This run uses the ASAP7 PDK with modified .lib files. The gates' delay, capacitance and power values were changed, so the results differ from those of the original ASAP7. The other PDK files (.lef, .gds, wire RC) are unchanged.

--- config.mk ---
export PLATFORM = asap7
export DESIGN_NAME = lc3_io_regs
export DESIGN_NICKNAME = d
export VERILOG_FILES = /design/src/rtl/lc3_io_regs.sv
export SDC_FILE = /design/constraint.sdc
export NUM_CORES = 1
export LEC_CHECK = 0
export BC_NLDM_LIB_FILES = /design/modified/asap7sc7p5t_AO_RVT_FF_nldm_211120.lib /design/modified/asap7sc7p5t_INVBUF_RVT_FF_nldm_220122.lib /design/modified/asap7sc7p5t_OA_RVT_FF_nldm_211120.lib /design/modified/asap7sc7p5t_SIMPLE_RVT_FF_nldm_211120.lib /design/modified/asap7sc7p5t_SEQ_RVT_FF_nldm_220123.lib
export BUFFER_PORTS_ARGS = -buffer_cell BUFx2_ASAP7_75t_R
export CAP_MARGIN = 20
export CORE_ASPECT_RATIO = 0.7
export CORE_UTILIZATION = 40
export CORNER = BC
export CTS_BUF_LIST = BUFx4_ASAP7_75t_R BUFx8_ASAP7_75t_R
export DETAILED_ROUTE_END_ITERATION = 7
export GPL_TIMING_DRIVEN = 0
export HOLD_SLACK_MARGIN = 2.0
export PLACE_DENSITY = 0.75
export RECOVER_POWER = 50
export SLEW_MARGIN = 10
export SYNTH_ARGS = -nofsm -noshare
export SYNTH_HDL_FRONTEND = slang
export SYNTH_SLANG_ARGS = --single-unit
--- constraint.sdc ---
# times in ps, capacitances in fF
create_clock -name clk -period 740 [get_ports clk]
set_input_delay 74 -clock clk [delete_from_list [all_inputs] [get_ports clk]]
set_output_delay 74 -clock clk [all_outputs]
set_load 2 [all_outputs]
--- src/rtl/lc3_io_regs.sv ---
// LC-3 keyboard/display device registers: KBSR/KBDR/DSR/DDR with a small
// keyboard FIFO and a single-entry display output over valid/ready.
module lc3_io_regs #(
    parameter int unsigned KB_DEPTH  = 4,
    parameter logic [15:0] KBSR_ADDR = 16'hFE00,
    parameter logic [15:0] KBDR_ADDR = 16'hFE02,
    parameter logic [15:0] DSR_ADDR  = 16'hFE04,
    parameter logic [15:0] DDR_ADDR  = 16'hFE06
) (
    input  logic        clk,
    input  logic        rst_n,
    input  logic [15:0] addr,
    input  logic        we,
    input  logic        re,
    input  logic [15:0] wdata,
    output logic [15:0] rdata,
    output logic        io_hit,
    input  logic        kb_valid,
    input  logic [7:0]  kb_data,
    output logic        kb_ready,
    output logic        disp_valid,
    output logic [7:0]  disp_data,
    input  logic        disp_ready,
    output logic [15:0] KBSR,
    output logic [15:0] DSR
);

    localparam int unsigned PTR_W = (KB_DEPTH > 1) ? $clog2(KB_DEPTH) : 1;
    localparam int unsigned CNT_W = $clog2(KB_DEPTH + 1);
    localparam logic [CNT_W-1:0] CNT_FULL = CNT_W'(KB_DEPTH);

    logic [7:0]       fifo [KB_DEPTH];
    logic [PTR_W-1:0] rd_ptr, wr_ptr;
    logic [CNT_W-1:0] count;
    logic             kb_ie, d_ie;

    logic hit_kbsr, hit_kbdr, hit_dsr, hit_ddr;
    logic kb_rdy, push, pop, ddr_store;
    logic unused_wdata;

    // Address decode
    assign hit_kbsr = (addr == KBSR_ADDR);
    assign hit_kbdr = (addr == KBDR_ADDR);
    assign hit_dsr  = (addr == DSR_ADDR);
    assign hit_ddr  = (addr == DDR_ADDR);
    assign io_hit   = hit_kbsr | hit_kbdr | hit_dsr | hit_ddr;

    assign kb_rdy   = (count != '0);
    assign kb_ready = (count != CNT_FULL);
    assign push     = kb_valid & kb_ready;
    // A simultaneous store wins over the load's pop side effect
    assign pop      = re & ~we & hit_kbdr & kb_rdy;
    assign ddr_store = we & hit_ddr & ~disp_valid;

    assign KBSR = {kb_rdy, kb_ie, 14'b0};
    assign DSR  = {~disp_valid, d_ie, 14'b0};

    assign unused_wdata = ^{wdata[15], wdata[13:8]};

    // Load data mux
    always_comb begin
        rdata = 16'h0000;
        if (hit_kbsr) begin
            rdata = KBSR;
        end else if (hit_kbdr) begin
            if (kb_rdy) begin
                rdata = {8'h00, fifo[rd_ptr]};
            end
        end else if (hit_dsr) begin
            rdata = DSR;
        end else if (hit_ddr) begin
            rdata = {8'h00, disp_data};
        end
    end

    // FIFO storage needs no reset: an empty FIFO never exposes its contents
    always_ff @(posedge clk) begin
        if (push) begin
            fifo[wr_ptr] <= kb_data;
        end
    end

    always_ff @(posedge clk or negedge rst_n) begin
        if (!rst_n) begin
            rd_ptr <= '0;
            wr_ptr <= '0;
            count  <= '0;
        end else begin
            if (push) begin
                wr_ptr <= PTR_W'(wr_ptr + 1'b1);
            end
            if (pop) begin
                rd_ptr <= PTR_W'(rd_ptr + 1'b1);
            end
            if (push && !pop) begin
                count <= CNT_W'(count + 1'b1);
            end else if (pop && !push) begin
                count <= CNT_W'(count - 1'b1);
            end
        end
    end

    // Interrupt-enable bits and display channel
    always_ff @(posedge clk or negedge rst_n) begin
        if (!rst_n) begin
            kb_ie      <= 1'b0;
            d_ie       <= 1'b0;
            disp_valid <= 1'b0;
            disp_data  <= 8'h00;
        end else begin
            if (we && hit_kbsr) begin
                kb_ie <= wdata[14];
            end
            if (we && hit_dsr) begin
                d_ie <= wdata[14];
            end
            if (ddr_store) begin
                disp_data  <= wdata[7:0];
                disp_valid <= 1'b1;
            end else if (disp_valid && disp_ready) begin
                disp_valid <= 1'b0;
            end
        end
    end

endmodule
--- asap7_excerpts/config.mk ---
# From asap7/config.mk (excerpt)
# A value set with ?= is a default, which the design's own settings replace.
export DONT_USE_CELLS          = *x1p*_ASAP7* *xp*_ASAP7*
export DONT_USE_CELLS          += SDF* ICG*
export PLACE_DENSITY ?= 0.60
export MIN_ROUTING_LAYER       ?= M2
export MIN_CLK_ROUTING_LAYER   ?= M4
export MAX_ROUTING_LAYER       ?= M7
--- asap7_excerpts/tech.lef ---
# From asap7/lef/asap7_tech_1x_201209.lef (excerpt)
LAYER M1
  TYPE ROUTING ;
  DIRECTION VERTICAL ;
  PITCH 0.036 ;
  WIDTH 0.018 ;
END M1
LAYER M2
  TYPE ROUTING ;
  DIRECTION HORIZONTAL ;
  WIDTH 0.018 ;
  PITCH 0.045 0.036 ;
END M2
LAYER M3
  TYPE ROUTING ;
  DIRECTION VERTICAL ;
  PITCH 0.036 ;
  WIDTH 0.018 ;
END M3
LAYER M4
  TYPE ROUTING ;
  DIRECTION HORIZONTAL ;
  PITCH 0.048 ;
  WIDTH 0.024 ;
END M4
LAYER M5
  TYPE ROUTING ;
  DIRECTION VERTICAL ;
  PITCH 0.048 ;
  WIDTH 0.024 ;
END M5
LAYER M6
  TYPE ROUTING ;
  DIRECTION HORIZONTAL ;
  PITCH 0.064 ;
  WIDTH 0.032 ;
END M6
LAYER M7
  TYPE ROUTING ;
  DIRECTION VERTICAL ;
  PITCH 0.064 ;
  WIDTH 0.032 ;
  TYPE ROUTING ;
  DIRECTION VERTICAL ;
END M7
# From asap7/lef/asap7sc7p5t_28_R_1x_220121a.lef (excerpt)
SITE asap7sc7p5t
  CLASS CORE ;
  SIZE 0.054 BY 0.270 ;
END asap7sc7p5t
--- asap7_excerpts/setRC.tcl ---
# From asap7/setRC.tcl (excerpt)
# kohm/um and fF/um, for estimates until the routed wires are extracted.
set_layer_rc -layer M2 -resistance 4.62311E-02 -capacitance 1.84542E-01
set_layer_rc -layer M3 -resistance 3.63251E-02 -capacitance 1.53955E-01
set_layer_rc -layer M4 -resistance 2.03083E-02 -capacitance 1.89434E-01
set_layer_rc -layer M5 -resistance 1.93005E-02 -capacitance 1.71593E-01
set_layer_rc -layer M6 -resistance 1.18619E-02 -capacitance 1.76146E-01
set_layer_rc -layer M7 -resistance 1.25311E-02 -capacitance 1.47030E-01
set_wire_rc -signal -resistance 3.23151E-02 -capacitance 1.73323E-01
set_wire_rc -clock -resistance 5.13971E-02 -capacitance 1.44549E-01
--- asap7_excerpts/modified/cells.lib ---
/* modified .lib (not the original values) */
/* An excerpt, not the whole library; the values are the modified ones that the flow read. It holds,
   for a selection of cell families, the type with the most instances after synthesis (run 1). Some
   cells of the worst setup path after synthesis (run 1) are included. Delay tables are given for
   some arcs of that path, cut to the rows and columns near its slews and loads. Of an arc's
   conditions, only those that set its delay on the path are kept. The other tables are samples, cut
   to their first index points. Units and nominal conditions, the same in each file, are given once.
   Everything else is left out. */
/* /design/modified/asap7sc7p5t_AO_RVT_FF_nldm_211120.lib (modified) */
library (asap7sc7p5t_AO_RVT_FF_nldm_211120) {
  delay_model : table_lookup;
  capacitive_load_unit (1,ff);
  leakage_power_unit : "1pW";
  time_unit : "1ps";
  voltage_unit : "1V";
  nom_voltage : 0.77;
  lu_table_template (delay_template_7x7_x1) {
    variable_1 : input_net_transition;
    variable_2 : total_output_net_capacitance;
  }
  power_lut_template (power_template_7x7_x1) {
    variable_1 : input_transition_time;
    variable_2 : total_output_net_capacitance;
  }
  cell (AO21x1_ASAP7_75t_R) {
    area : 0.08748;
    leakage_power () {
      value : 36.9068;
    }
    pin (Y) {
      direction : output;
      function : "(A1 * A2) + (B)";
      timing () {
        related_pin : "B";
        timing_sense : positive_unate;
        timing_type : combinational;
        when : "(!A1 * A2)";
        cell_fall (delay_template_7x7_x1) {
          index_1 ("5, 10, 20, 40");
          index_2 ("0.72, 1.44");
          values ( \
            "29.6721, 33.9944", \
            "31.8794, 36.2051", \
            "36.0148, 40.3835", \
            "42.4007, 46.9363" \
          );
        }
      }
      internal_power () {
        related_pin : "B";
        when : "(!A1 * !A2)";
        rise_power (power_template_7x7_x1) {
          index_1 ("5, 10");
          index_2 ("0.72, 1.44, 2.88");
          values ( \
            "0.110861, 0.116076, 0.120599", \
            "0.105538, 0.10983, 0.114511" \
          );
        }
      }
    }
    pin (A1) {
      direction : input;
      capacitance : 0.75021;
    }
    pin (A2) {
      direction : input;
      capacitance : 0.767349;
    }
    pin (B) {
      direction : input;
      capacitance : 0.7677;
    }
  }
}
/* /design/modified/asap7sc7p5t_INVBUF_RVT_FF_nldm_220122.lib (modified) */
library (asap7sc7p5t_INVBUF_RVT_FF_nldm_211120) {
  lu_table_template (delay_template_7x7_x1) {
    variable_1 : input_net_transition;
    variable_2 : total_output_net_capacitance;
  }
  cell (BUFx2_ASAP7_75t_R) {
    area : 0.0729;
    leakage_power () {
      value : 48.708;
    }
    pin (Y) {
      direction : output;
      function : "A";
      timing () {
        related_pin : "A";
        timing_sense : positive_unate;
        timing_type : combinational;
        cell_rise (delay_template_7x7_x1) {
          index_1 ("5, 10");
          index_2 ("1.44, 2.88, 5.76");
          values ( \
            "20.4045, 24.0818, 30.6026", \
            "22.8563, 26.5242, 33.0489" \
          );
        }
      }
    }
    pin (A) {
      direction : input;
      capacitance : 0.513567;
    }
  }
  cell (INVx1_ASAP7_75t_R) {
    area : 0.04374;
    leakage_power () {
      value : 26.4191;
    }
    pin (Y) {
      direction : output;
      function : "!A";
    }
    pin (A) {
      direction : input;
      capacitance : 0.779436;
    }
  }
  cell (INVx4_ASAP7_75t_R) {
    area : 0.08748;
    pin (Y) {
      direction : output;
      function : "!A";
      timing () {
        related_pin : "A";
        timing_sense : negative_unate;
        timing_type : combinational;
        cell_rise (delay_template_7x7_x1) {
          index_1 ("40, 80");
          index_2 ("2.88, 5.76, 11.52");
          values ( \
            "12.7514, 17.2971, 24.4441", \
            "17.0908, 23.299, 32.784" \
          );
        }
      }
    }
    pin (A) {
      direction : input;
      capacitance : 2.95636;
    }
  }
}
/* /design/modified/asap7sc7p5t_OA_RVT_FF_nldm_211120.lib (modified) */
library (asap7sc7p5t_OA_RVT_FF_nldm_211120) {
  lu_table_template (delay_template_7x7_x1) {
    variable_1 : input_net_transition;
    variable_2 : total_output_net_capacitance;
  }
  cell (OA21x2_ASAP7_75t_R) {
    area : 0.10206;
    leakage_power () {
      value : 79.3233;
    }
    pin (Y) {
      direction : output;
      function : "(A1 * B) + (A2 * B)";
      timing () {
        related_pin : "A1";
        timing_sense : positive_unate;
        timing_type : combinational;
        cell_rise (delay_template_7x7_x1) {
          index_1 ("5, 10");
          index_2 ("1.44, 2.88");
          values ( \
            "22.0921, 25.6666", \
            "24.1564, 27.7318" \
          );
        }
      }
    }
    pin (A1) {
      direction : input;
      capacitance : 0.686376;
    }
    pin (A2) {
      direction : input;
      capacitance : 0.719824;
    }
    pin (B) {
      direction : input;
      capacitance : 0.706316;
    }
  }
}
/* /design/modified/asap7sc7p5t_SIMPLE_RVT_FF_nldm_211120.lib (modified) */
library (asap7sc7p5t_SIMPLE_RVT_FF_nldm_250407) {
  lu_table_template (delay_template_7x7) {
    variable_1 : input_net_transition;
    variable_2 : total_output_net_capacitance;
  }
  power_lut_template (power_template_7x7) {
    variable_1 : input_transition_time;
    variable_2 : total_output_net_capacitance;
  }
  cell (AND2x2_ASAP7_75t_R) {
    area : 0.08748;
    cell_leakage_power : 62.1449;
    leakage_power () {
      value : 62.1449;
    }
    pin (Y) {
      direction : output;
      function : "(A * B)";
      timing () {
        related_pin : "B";
        timing_sense : positive_unate;
        timing_type : combinational;
        cell_fall (delay_template_7x7) {
          index_1 ("20, 40");
          index_2 ("1.44, 2.88, 5.76");
          values ( \
            "34.3484, 38.4258, 45.4543", \
            "43.1507, 47.4859, 54.6919" \
          );
        }
      }
    }
    pin (A) {
      direction : input;
      capacitance : 0.701253;
    }
    pin (B) {
      direction : input;
      capacitance : 0.715494;
    }
  }
  cell (FAx1_ASAP7_75t_R) {
    area : 0.20412;
    cell_leakage_power : 82.8951;
    leakage_power () {
      value : 82.8951;
    }
    pin (CON) {
      direction : output;
      function : "(!A * !B) + (!A * !CI) + (!B * !CI)";
      timing () {
        related_pin : "CI";
        timing_sense : negative_unate;
        timing_type : combinational;
        when : "(!A * B)";
        cell_rise (delay_template_7x7) {
          index_1 ("5, 10, 20");
          index_2 ("1.44, 2.88");
          values ( \
            "23.0848, 33.1545", \
            "25.014, 35.156", \
            "29.0894, 39.2419" \
          );
        }
      }
    }
    pin (SN) {
      direction : output;
      function : "(A * B * !CI) + (A * !B * CI) + (!A * B * CI) + (!A * !B * !CI)";
    }
    pin (A) {
      direction : input;
      capacitance : 2.30891;
    }
    pin (B) {
      direction : input;
      capacitance : 2.53344;
    }
    pin (CI) {
      direction : input;
      capacitance : 1.86596;
    }
  }
  cell (NAND2x1_ASAP7_75t_R) {
    area : 0.08748;
    cell_leakage_power : 32.8603;
    leakage_power () {
      value : 32.8603;
    }
    pin (Y) {
      direction : output;
      function : "(!A) + (!B)";
      timing () {
        related_pin : "A";
        timing_sense : negative_unate;
        timing_type : combinational;
        cell_fall (delay_template_7x7) {
          index_1 ("10, 20, 40");
          index_2 ("0.72, 1.44, 2.88");
          values ( \
            "13.1187, 16.4659, 22.4437", \
            "15.339, 19.2, 26.0231", \
            "17.9779, 22.8965, 31.1194" \
          );
        }
      }
    }
    pin (A) {
      direction : input;
      capacitance : 1.28399;
    }
    pin (B) {
      direction : input;
      capacitance : 1.28585;
    }
  }
  cell (NOR2x1_ASAP7_75t_R) {
    area : 0.08748;
    cell_leakage_power : 30.7348;
    leakage_power () {
      value : 30.7348;
    }
    pin (Y) {
      direction : output;
      function : "(!A * !B)";
      timing () {
        related_pin : "A";
        timing_sense : negative_unate;
        timing_type : combinational;
        cell_fall (delay_template_7x7) {
          index_1 ("20, 40, 80");
          index_2 ("0.72, 1.44");
          values ( \
            "17.768, 21.5371", \
            "22.8716, 27.8317", \
            "29.8021, 36.1743" \
          );
        }
      }
      internal_power () {
        related_pin : "B";
        rise_power (power_template_7x7) {
          index_1 ("5, 10");
          index_2 ("0.72, 1.44, 2.88");
          values ( \
            "0.833371, 0.85263, 0.86812", \
            "0.811958, 0.82793, 0.848978" \
          );
        }
      }
    }
    pin (A) {
      direction : input;
      capacitance : 1.31822;
    }
    pin (B) {
      direction : input;
      capacitance : 1.33607;
    }
  }
  cell (OR4x2_ASAP7_75t_R) {
    area : 0.11664;
    cell_leakage_power : 90.4216;
    leakage_power () {
      value : 90.4216;
    }
    pin (Y) {
      direction : output;
      function : "(A) + (B) + (C) + (D)";
      timing () {
        related_pin : "A";
        timing_sense : positive_unate;
        timing_type : combinational;
        cell_rise (delay_template_7x7) {
          index_1 ("5, 10");
          index_2 ("1.44, 2.88, 5.76");
          values ( \
            "15.1243, 18.0263, 23.2623", \
            "17.1534, 20.0545, 25.3036" \
          );
        }
      }
    }
    pin (A) {
      direction : input;
      capacitance : 0.591258;
    }
    pin (B) {
      direction : input;
      capacitance : 0.552573;
    }
    pin (C) {
      direction : input;
      capacitance : 0.550515;
    }
    pin (D) {
      direction : input;
      capacitance : 0.566744;
    }
  }
  cell (TIEHIx1_ASAP7_75t_R) {
    area : 0.04374;
    cell_leakage_power : 0.441071;
    leakage_power () {
      value : 0.441071;
    }
    pin (H) {
      direction : output;
      function : "1";
    }
  }
  cell (XNOR2x2_ASAP7_75t_R) {
    area : 0.16038;
    cell_leakage_power : 69.4643;
    leakage_power () {
      value : 69.4643;
    }
    pin (Y) {
      direction : output;
      function : "(A * B) + (!A * !B)";
      timing () {
        related_pin : "B";
        timing_sense : non_unate;
        timing_type : combinational;
        cell_rise (delay_template_7x7) {
          index_1 ("5, 10, 20");
          index_2 ("1.44, 2.88");
          values ( \
            "26.9729, 29.9962", \
            "28.9248, 31.9388", \
            "32.4285, 35.4405" \
          );
        }
      }
    }
    pin (A) {
      direction : input;
      capacitance : 1.0606;
    }
    pin (B) {
      direction : input;
      capacitance : 0.994053;
    }
  }
}
/* /design/modified/asap7sc7p5t_SEQ_RVT_FF_nldm_220123.lib (modified) */
library (asap7sc7p5t_SEQ_RVT_FF_nldm_220123) {
  lu_table_template (delay_template_7x7) {
    variable_1 : input_net_transition;
    variable_2 : total_output_net_capacitance;
  }
  power_lut_template (passive_power_template_7x1) {
    variable_1 : input_transition_time;
  }
  cell (DFFHQNx1_ASAP7_75t_R) {
    area : 0.2916;
    leakage_power () {
      value : 79.8699;
    }
    pin (QN) {
      direction : output;
      function : "IQN";
      timing () {
        related_pin : "CLK";
        timing_sense : non_unate;
        timing_type : rising_edge;
        cell_rise (delay_template_7x7) {
          index_1 ("5, 10");
          index_2 ("0.72, 1.44");
          values ( \
            "56.7082, 62.3048", \
            "59.3507, 64.8804" \
          );
        }
      }
    }
    pin (CLK) {
      direction : input;
      capacitance : 0.54811;
      internal_power () {
        when : "(!D * !QN)";
        fall_power (passive_power_template_7x1) {
          index_1 ("5, 10, 20");
          values ( \
            "0.94162, 0.934019, 0.927255" \
          );
        }
      }
    }
    pin (D) {
      direction : input;
      capacitance : 0.652417;
    }
    ff (IQN,IQNN) {
      clocked_on : "CLK";
      next_state : "!D";
    }
  }
}
# results with the modified .lib
Cells and area after synthesis (run 1), for the excerpt's cell types:

Instances and area
* AO21x1: number 52, area of all instances 4.549 um^2
* BUFx2: number 51, area of all instances 3.718 um^2
* NOR2x1: number 46, area of all instances 4.024 um^2
* INVx1: number 36, area of all instances 1.575 um^2
* DFFHQNx1: number 32, area of all instances 9.331 um^2
* AND2x2: number 13, area of all instances 1.137 um^2
* NAND2x1: number 13, area of all instances 1.137 um^2
* OA21x2: number 10, area of all instances 1.021 um^2
* XNOR2x2: number 5, area of all instances 0.802 um^2
* OR4x2: number 2, area of all instances 0.233 um^2
* FAx1: number 1, area of all instances 0.204 um^2
* INVx4: number 1, area of all instances 0.087 um^2
* TIEHIx1: number 1, area of all instances 0.044 um^2
* types not in the excerpt (19): number 60, area of all instances 12.276 um^2
* total: number 323, area of all instances 40.139 um^2

Slew, load and delay along the worst setup path after synthesis (run 1):

Ideal clock, no wire load.

* path kind: input port to flip-flop
* input arrival: 74.0 ps

Arcs
* AND4x1: timing arc D -> Y, transitions rise -> rise, input slew 0.0 ps, load 1.27 fF, cell delay 42.4 ps
* AND5x2: timing arc E -> Y, transitions rise -> rise, input slew 25.1 ps, load 3.91 fF, cell delay 64.9 ps
* NAND2x2: timing arc A -> Y, transitions rise -> fall, input slew 35.5 ps, load 5.42 fF, cell delay 28.9 ps
* INVx4: timing arc A -> Y, transitions fall -> rise, input slew 46.2 ps, load 4.56 fF, cell delay 16.2 ps
* NAND2x1: timing arc A -> Y, transitions rise -> fall, input slew 19.8 ps, load 2.79 fF, cell delay 25.5 ps
* AND2x2: timing arc B -> Y, transitions fall -> fall, input slew 38.6 ps, load 1.87 fF, cell delay 43.8 ps
* FAx1: timing arc CI -> CON, transitions fall -> rise, input slew 17.1 ps, load 1.98 fF, cell delay 31.7 ps
* NOR2x1: timing arc A -> Y, transitions rise -> fall, input slew 66.3 ps, load 0.72 fF, cell delay 27.4 ps
* AND2x2: timing arc B -> Y, transitions fall -> fall, input slew 30.6 ps, load 0.77 fF, cell delay 37.1 ps
* AO21x1: timing arc B -> Y, transitions fall -> fall, input slew 11.6 ps, load 0.90 fF, cell delay 33.6 ps
* XNOR2x2: timing arc B -> Y, transitions fall -> rise, input slew 17.5 ps, load 0.65 fF, cell delay 29.9 ps

* data arrival time: 455.5 ps
* data required time: 714.9 ps
* setup slack: 259.4 ps

# results with the modified .lib
==> results of run 1 <==
==> power breakdown <==
group	internal [mW]	total [mW]	switching (mW)
Sequential	0.216	0.253	0.0377
Combinational	0.0957	0.172	0.0767
Clock	0.0253	0.0605	0.0352
Total	0.337	0.486	0.150
==> synth_stat cells <==
cell type / n / share of area (%)
AND2x2: 13 / 2.8
AND3x1: 5 / 1.1
AND4x1: 5 / 1.3
AND5x1: 1 / 0.29
AND5x2: 2 / 1.5
AO21x1: 52 / 11
AO21x2: 1 / 0.25
AOI21x1: 1 / 0.29
BUFx12f: 1 / 0.65
BUFx2: 51 / 9.3
BUFx5: 1 / 0.29
BUFx6f: 1 / 0.36
DFFASRHQNx1: 18 / 17
DFFHQNx1: 32 / 23
FAx1: 1 / 0.51
INVx1: 36 / 3.9
INVx4: 1 / 0.22
NAND2x1: 13 / 2.8
NAND2x2: 1 / 0.36
NOR2x1: 46 / 10
NOR2x2: 1 / 0.36
NOR3x1: 1 / 0.40
OA211x2: 9 / 2.6
OA21x2: 10 / 2.5
OAI22x1: 8 / 2.9
OR2x2: 1 / 0.22
OR4x1: 1 / 0.25
OR4x2: 2 / 0.58
TIEHIx1: 1 / 0.11
TIELOx1: 1 / 0.11
XNOR2x2: 5 / 2.0
XOR2x2: 1 / 0.40
==> per-layer routing <==
layer / up-vias / routed length, µm / part of all wire [%]
M1: 1188 / - / -
M2: 1490 / 319 / 41
M7: - / 0 / 0
M4: 71 / 82 / 10
M6: 0 / 0 / 0
M5: 0 / 46 / 5.9
M3: 172 / 336 / 43
==> kinds of logic after synthesis <==
| logic type | after synthesis |
|---|---|
| buffers and inverters | 91 |
| AOI/OAI and AO/OA | 81 |
| other | 2 |
| DFF | 50 |
| adders and majority gates | 1 |
| and+or+nand+nor | 92 |
| xor gates and xnor gates | 6 |
==> critical path, cell delays in order (launching register included) <==
cell and delay, ps:
DFFASRHQNx1 108, AND3x1 59, NOR2x1 32, NAND2x1 99
OAI22x1 32, BUFx2 39
==> worst max-delay path by stage <==
stage	slack, ps	endpoint	from	cells past startpoint
2_1_floorplan	259	count[2]$_DFFE_PN0P_	addr[14]	11
6_report	220	rdata[6]	count[1]$_DFFE_PN0P_	5
3_5_place_dp	225	count[2]$_DFFE_PN0P_	addr[14]	12
4_1_cts	222	rdata[6]	count[1]$_DFFE_PN0P_	5
5_1_grt	206	rdata[6]	count[1]$_DFFE_PN0P_	5
3_3_place_gp	232	count[2]$_DFFE_PN0P_	addr[14]	12
==> area by class of cell <==
type / instances / area share, %
inverter: 37 / 3.41
timing repair buffer: 62 / 9.28
sequential: 50 / 33.2
tap: 60 / 3.59
buffer: 54 / 8.32
clock buffer: 5 / 1.05
multi-input combinational: 180 / 36.1
tie: 52 / 4.67
clock inverter: 3 / 0.419
==> flip-flops by register name (all words and copies together), names as in the netlist <==
name        flops
fifo           32
disp_data       8
wr_ptr          2
d_ie            1
disp_valid      1
kb_ie           1
rd_ptr          2
count           3
==> stage by stage <==
step	total power, mW	cells	cell area, µm²
after floorplan	0.408	373	42.3
after global placement	0.428	494	48.5
after detailed placement	0.431	494	48.5
after CTS	0.488	503	49.3
after global routing	0.500	503	48.7
final	0.486	503	48.7
==> results.md, run 1 <==
- Synth Area per Inst: between 0.1 and 0.15 µm²
- Layout Nets: roughly 500
- Vias in the first global route: between 2000 and 3000
- Power density over the cells: between 9000 and 10000 nW/µm²
- M2 global-route usage: 15.1%
- Drt drc: 0
- Die Width: 14.0 µm
- Sum of negative setup slack: 0 ps
- Post-synthesis adder-cell area fraction: less than 1%
- Antenna-violating nets left: 0
- Post-synthesis simple-gate area fraction: a little over a fifth
- M3 Usage GRT: between 10% and 20%
- Port Buffers: just over 60
- Final setup violation count: 0
- Clk sinks: 50
- Final period demand of the worst path: roughly 520 ps
- Reg-to-reg critical path endpoint: count[2]$_DFFE_PN0P_
- Number of synthesis warnings: 1
- N_diodes: 0
- Reg clk slew, reported paths: roughly 34 ps
- CTS tree: built
- Area Growth Syn to Fin: 21.4%
- Register bit total from synthesis: 50
- CP max FO: 8
- Slew @ Worst Pin: approximately 180 ps
- Tcrit/Tclk final: a little over two thirds
- Worst hold-check path type: in2async
- Final hold vios: 0
- DR iter-0 viols: 39
- Drt wl/cell: between 1.5 and 2 µm
- CTS Buffer Depth: 2
- Core area: about 97 µm²
- Register area: roughly 16 µm²
- Max Clock Freq: 1.92 GHz
- Leakage dissipation: roughly 17 nW
- Maximum VDD drop: between 2000 and 2500 µV
- XOR/XNOR share of the synthesized area: ~2.4%
- Worst Path Arrival: approximately 450 ps
- Reg2Reg Depth: 10
- Die Span Y: between 10 and 15 µm
- Status: completed
- Final core occ: about half
- Setup Fix Bufs, Post-CTS: 0
- Critical path type: reg2out
- R2r setup slk: approximately 250 ps
- Overall routing resource usage: 6.72%
- DR vias: ~2900
- Multi-input gate area: 17.6 µm²
- Final worst setup slack: ~220 ps
- DR vias/cell: around 5.8
- CP required: approximately 670 ps
- Largest family of logic cells by synthesized area: simple AND/OR/NAND/NOR gates
- Hold WS: approximately 14 ps
- H-tree Lvls: 2
- GP Congestion: between 0.5 and 0.6
- Total gr overflow: 0
- Drt total wl: about 800 µm
- Compound-Gate Fraction of Synth Area: between 10% and 20%
- Root buffer cell: BUFx4
- Startpoint types: register
- Largest net degree at the start of global routing: 19
- Layout fillers: ~510
- Post-CTS Resized: 0
- DP Worst Slack: between 200 and 250 ps
- Cell area after synthesis: roughly 40 µm²
- First-pass DRT Iterations: 2
- Starting density of the core: between 40% and 50%
- Rows: 30
- RSZ-0062 raised after global routing: false
- Top Ports: 105
- DP Wirelength: approximately 640 µm
- Max Slew Vio Count: 0
- Unique masters post-synth: 32
- Die ar.: approximately 150 µm²
- Post-CTS Hold Fix Bufs: 1
- Max-cap viol count: 0
- Most frequent cells in the layout: 114 x BUFx2, 52 x AO21x1, 46 x NOR2x1
- Worst setup EP type: primary output
- GR peak layer: M2
- Most common cell after layout, fill and taps aside: BUFx2
- Clock network latency to the later pin of the worst-skew pair: 72 ps
- Reg-to-reg startpoint: count[1]$_DFFE_PN0P_
- Skew final: 3.86 ps
- First-pass GRT wire length: 1260 µm
- Part of the Yosys area used for sequential elements: slightly above 40%
- TritonCTS Buffers: 5
- Synth Instances: between 300 and 400
- Share of cells above drive strength 1: 37.7%
- Rel. slew slack: between 40% and 50%
- M4 usage: about 3.4%
(Power assumes the default switching activity.)
==> run 2: changes to the inputs <==
ABC_AREA = 1   (was not set)
clock period = 520 ps   (was 740 ps; I/O delays follow)
# results with the modified .lib
==> run 2 against run 1 <==
Die area increased by 2.9%. Core utilization decreased by 0.055 points. Largest power group unchanged. Global-route usage about the same. Critical endpoint unchanged. Critical path depth increased by 3. Combinational power up 47%. Non-clock buffer count grew 4. Wire length rose by 0.89%. Via count grew 2.4%.
==> results.md, run 2 <==
- Status: completed
- CTS Buffer Depth: 2
- Share of cells above drive strength 1: ~42%
- Antenna-violating nets left: 0
- First-pass GRT wire length: ~1300 µm
- Overall routing resource usage: approximately 6.7%
- Drt total wl: 792 µm
- Area contributors post-synth: DFFHQNx1 22%, DFFASRHQNx1 16%, BUFx2 7.4%
- Biggest register: fifo
- Synth top area share: between 20% and 30%
- Post-CTS Resized: 0
- Synth Instances: ~310
- Biggest registers after layout: fifo (32), disp_data (8), count (3)
- Reg clk slew, reported paths: 36 ps
- GP Congestion: approximately 0.53
- H-tree Lvls: 2
- Final period demand of the worst path: 497 ps
- Unique masters post-synth: 31
- DR iter-0 viols: 41
- Vias in the first global route: 2820
- Critical path type: reg2out
- Slew @ Worst Pin: 131 ps
- Worst Path Arrival: between 400 and 500 ps
- Root buffer cell: BUFx4
- Cell area after synthesis: about 42 µm²
- Port Buffers: 63
- Die Width: about 14 µm
- Reg-to-reg critical path endpoint: fifo[3][7]$_DFFE_PP_
- CTS tree: built
- Startpoint types: register
- Die ar.: roughly 150 µm²
- DR vias/cell: about 5.9
- Core area: between 100 and 150 µm²
- Area leader, netlist: DFFHQNx1
- R2r setup slk: 62 ps
- Area Growth Syn to Fin: 23.2%
- Rows: 31
- Max Slew Vio Count: 0
- DR vias: 2991
- Total gr overflow: 0
- Tcrit/Tclk final: a little over nine tenths
- First-pass DRT Iterations: 3
- Post-CTS Hold Fix Bufs: 11
- Number of synthesis warnings: 1
- RSZ-0062 raised after global routing: false
- Drt wl/cell: 1.56 µm
- Rel. slew slack: between 50% and 60%
- Most frequent cells in the layout: 117 x BUFx2, 34 x TIELOx1, 33 x AO21x1
- Cell with the most instances after synthesis: BUFx2
- Register bit total from synthesis: 50
- Largest net degree at the start of global routing: 19
- DP Wirelength: around 650 µm
- Starting density of the core: between 40% and 50%
- Prevailing post-synth register cell: DFFHQNx1
- Die Span Y: 10.5 µm
- Worst setup EP type: primary output
- Hold path startpoint: kb_data[2]
- Part of the Yosys area used for sequential elements: 38.9%
- Drt drc: 0
- Hold WS: around 5.0 ps
- Skew final: 5.46 ps
- CP max FO: 10
- Ys async rst share: a little over a third
- Max Clock Freq: between 2 and 2.5 GHz
- Worst hold-check path type: in2reg
- Final hold vios: 0
- Most common cell after layout, fill and taps aside: BUFx2
- Min-Delay Endpoint: fifo[0][2]$_DFFE_PP_
- Synth cell count leaders: 42 x BUFx2, 33 x AO21x1, 32 x DFFHQNx1, 29 x NAND2x1, 25 x INVx1
- N_diodes: 0
- Sum of negative setup slack: 0 ps
- Largest register FFs: 32
- Clock network latency to the later pin of the worst-skew pair: around 73 ps
- Clk sinks: 50
- Hold path cells: 2
- Final setup violation count: 0
- Reg2Reg Depth: 7
- Maximum VDD drop: approximately 3300 µV
- Power density over the cells: about 14000 nW/µm²
- TritonCTS Buffers: 5
- Reg-to-reg startpoint: count[0]$_DFFE_PN0P_
- CP required: 468 ps
- Leakage dissipation: about 18 nW
- Max-cap viol count: 0
- Setup Fix Bufs, Post-CTS: 0
- Synth Area per Inst: around 0.13 µm²
- Layout Nets: between 400 and 500
- Top Ports: about 110
## run 2: layout make-up
cell class,instances,area [µm²]
Fill cell,527,50.5
Multi-Input combinational cell,189,20.1
Sequential cell,50,16.2
Timing Repair Buffer,74,5.39
Buffer,46,3.51
Tie cell,52,2.27
Tap cell,62,1.81
Inverter,27,1.20
Clock buffer,5,0.510
Clock inverter,3,0.248
## run 2: per-stage QoR
step | cells | power (mW) | util (%) | worst slack [ps] | area, µm²
finish | 508 | 0.693 | 50.3 | 22.8 | 51.2
global placement | 489 | 0.607 | 49.3 | 89.6 | 50.1
detailed placement | 489 | 0.609 | 49.3 | 86.5 | 50.1
global route | 508 | 0.712 | 50.3 | 6.38 | 51.2
floorplan | 364 | 0.577 | - | 114 | 43.7
CTS | 508 | 0.697 | 50.8 | 20.6 | 51.7
## run 2: cells by family after synthesis
family | share of synthesized area (%)
AOI/OAI and AO/OA | 23.1
other | 0.211
xor gates and xnor gates | 2.70
DFF | 38.9
buffers and inverters | 12.0
adders and majority gates | 0.491
and+or+nand+nor | 22.7
## run 2: worst max-delay path by stage
| stage | from | endpoint | slack, ps |
|---|---|---|---|
| final | rd_ptr[0]$_DFFE_PN0P_ | rdata[6] | 23 |
| after global routing | rd_ptr[0]$_DFFE_PN0P_ | rdata[6] | 6 |
| after CTS | rd_ptr[0]$_DFFE_PN0P_ | rdata[6] | 21 |
| after detailed placement | count[0]$_DFFE_PN0P_ | fifo[3][7]$_DFFE_PP_ | 86 |
| after global placement | count[0]$_DFFE_PN0P_ | fifo[3][6]$_DFFE_PP_ | 90 |
| after floorplan | count[0]$_DFFE_PN0P_ | fifo[3][6]$_DFFE_PP_ | 114 |
## run 2: worst max-delay path, stage by stage (launching register included)
cell and delay [ps]:
DFFASRHQNx1 72, BUFx2 44, INVx1 35, BUFx2 55, AO21x1 48, AO21x1 35, AND2x2 35, OAI22x1 13
BUFx2 35
## run 2: routing by layer
metal | routed length (µm) | vias up | global-route usage (%) | share of wire (%)
M7 | 0 | - | 0 | 0
M6 | 0 | 0 | 0 | 0
M1 | - | 1194 | - | -
M4 | 72 | 73 | 2.77 | 9.1
M3 | 347 | 174 | 11.8 | 44
M2 | 305 | 1550 | 15.3 | 39
M5 | 66 | 0 | 3.61 | 8.3
## run 2: report_power, final
| part | total, mW | internal [mW] | switching, mW |
|---|---|---|---|
| combinational | 0.252 | 0.135 | 0.117 |
| sequential | 0.351 | 0.298 | 0.0530 |
| clock | 0.0906 | 0.0372 | 0.0534 |
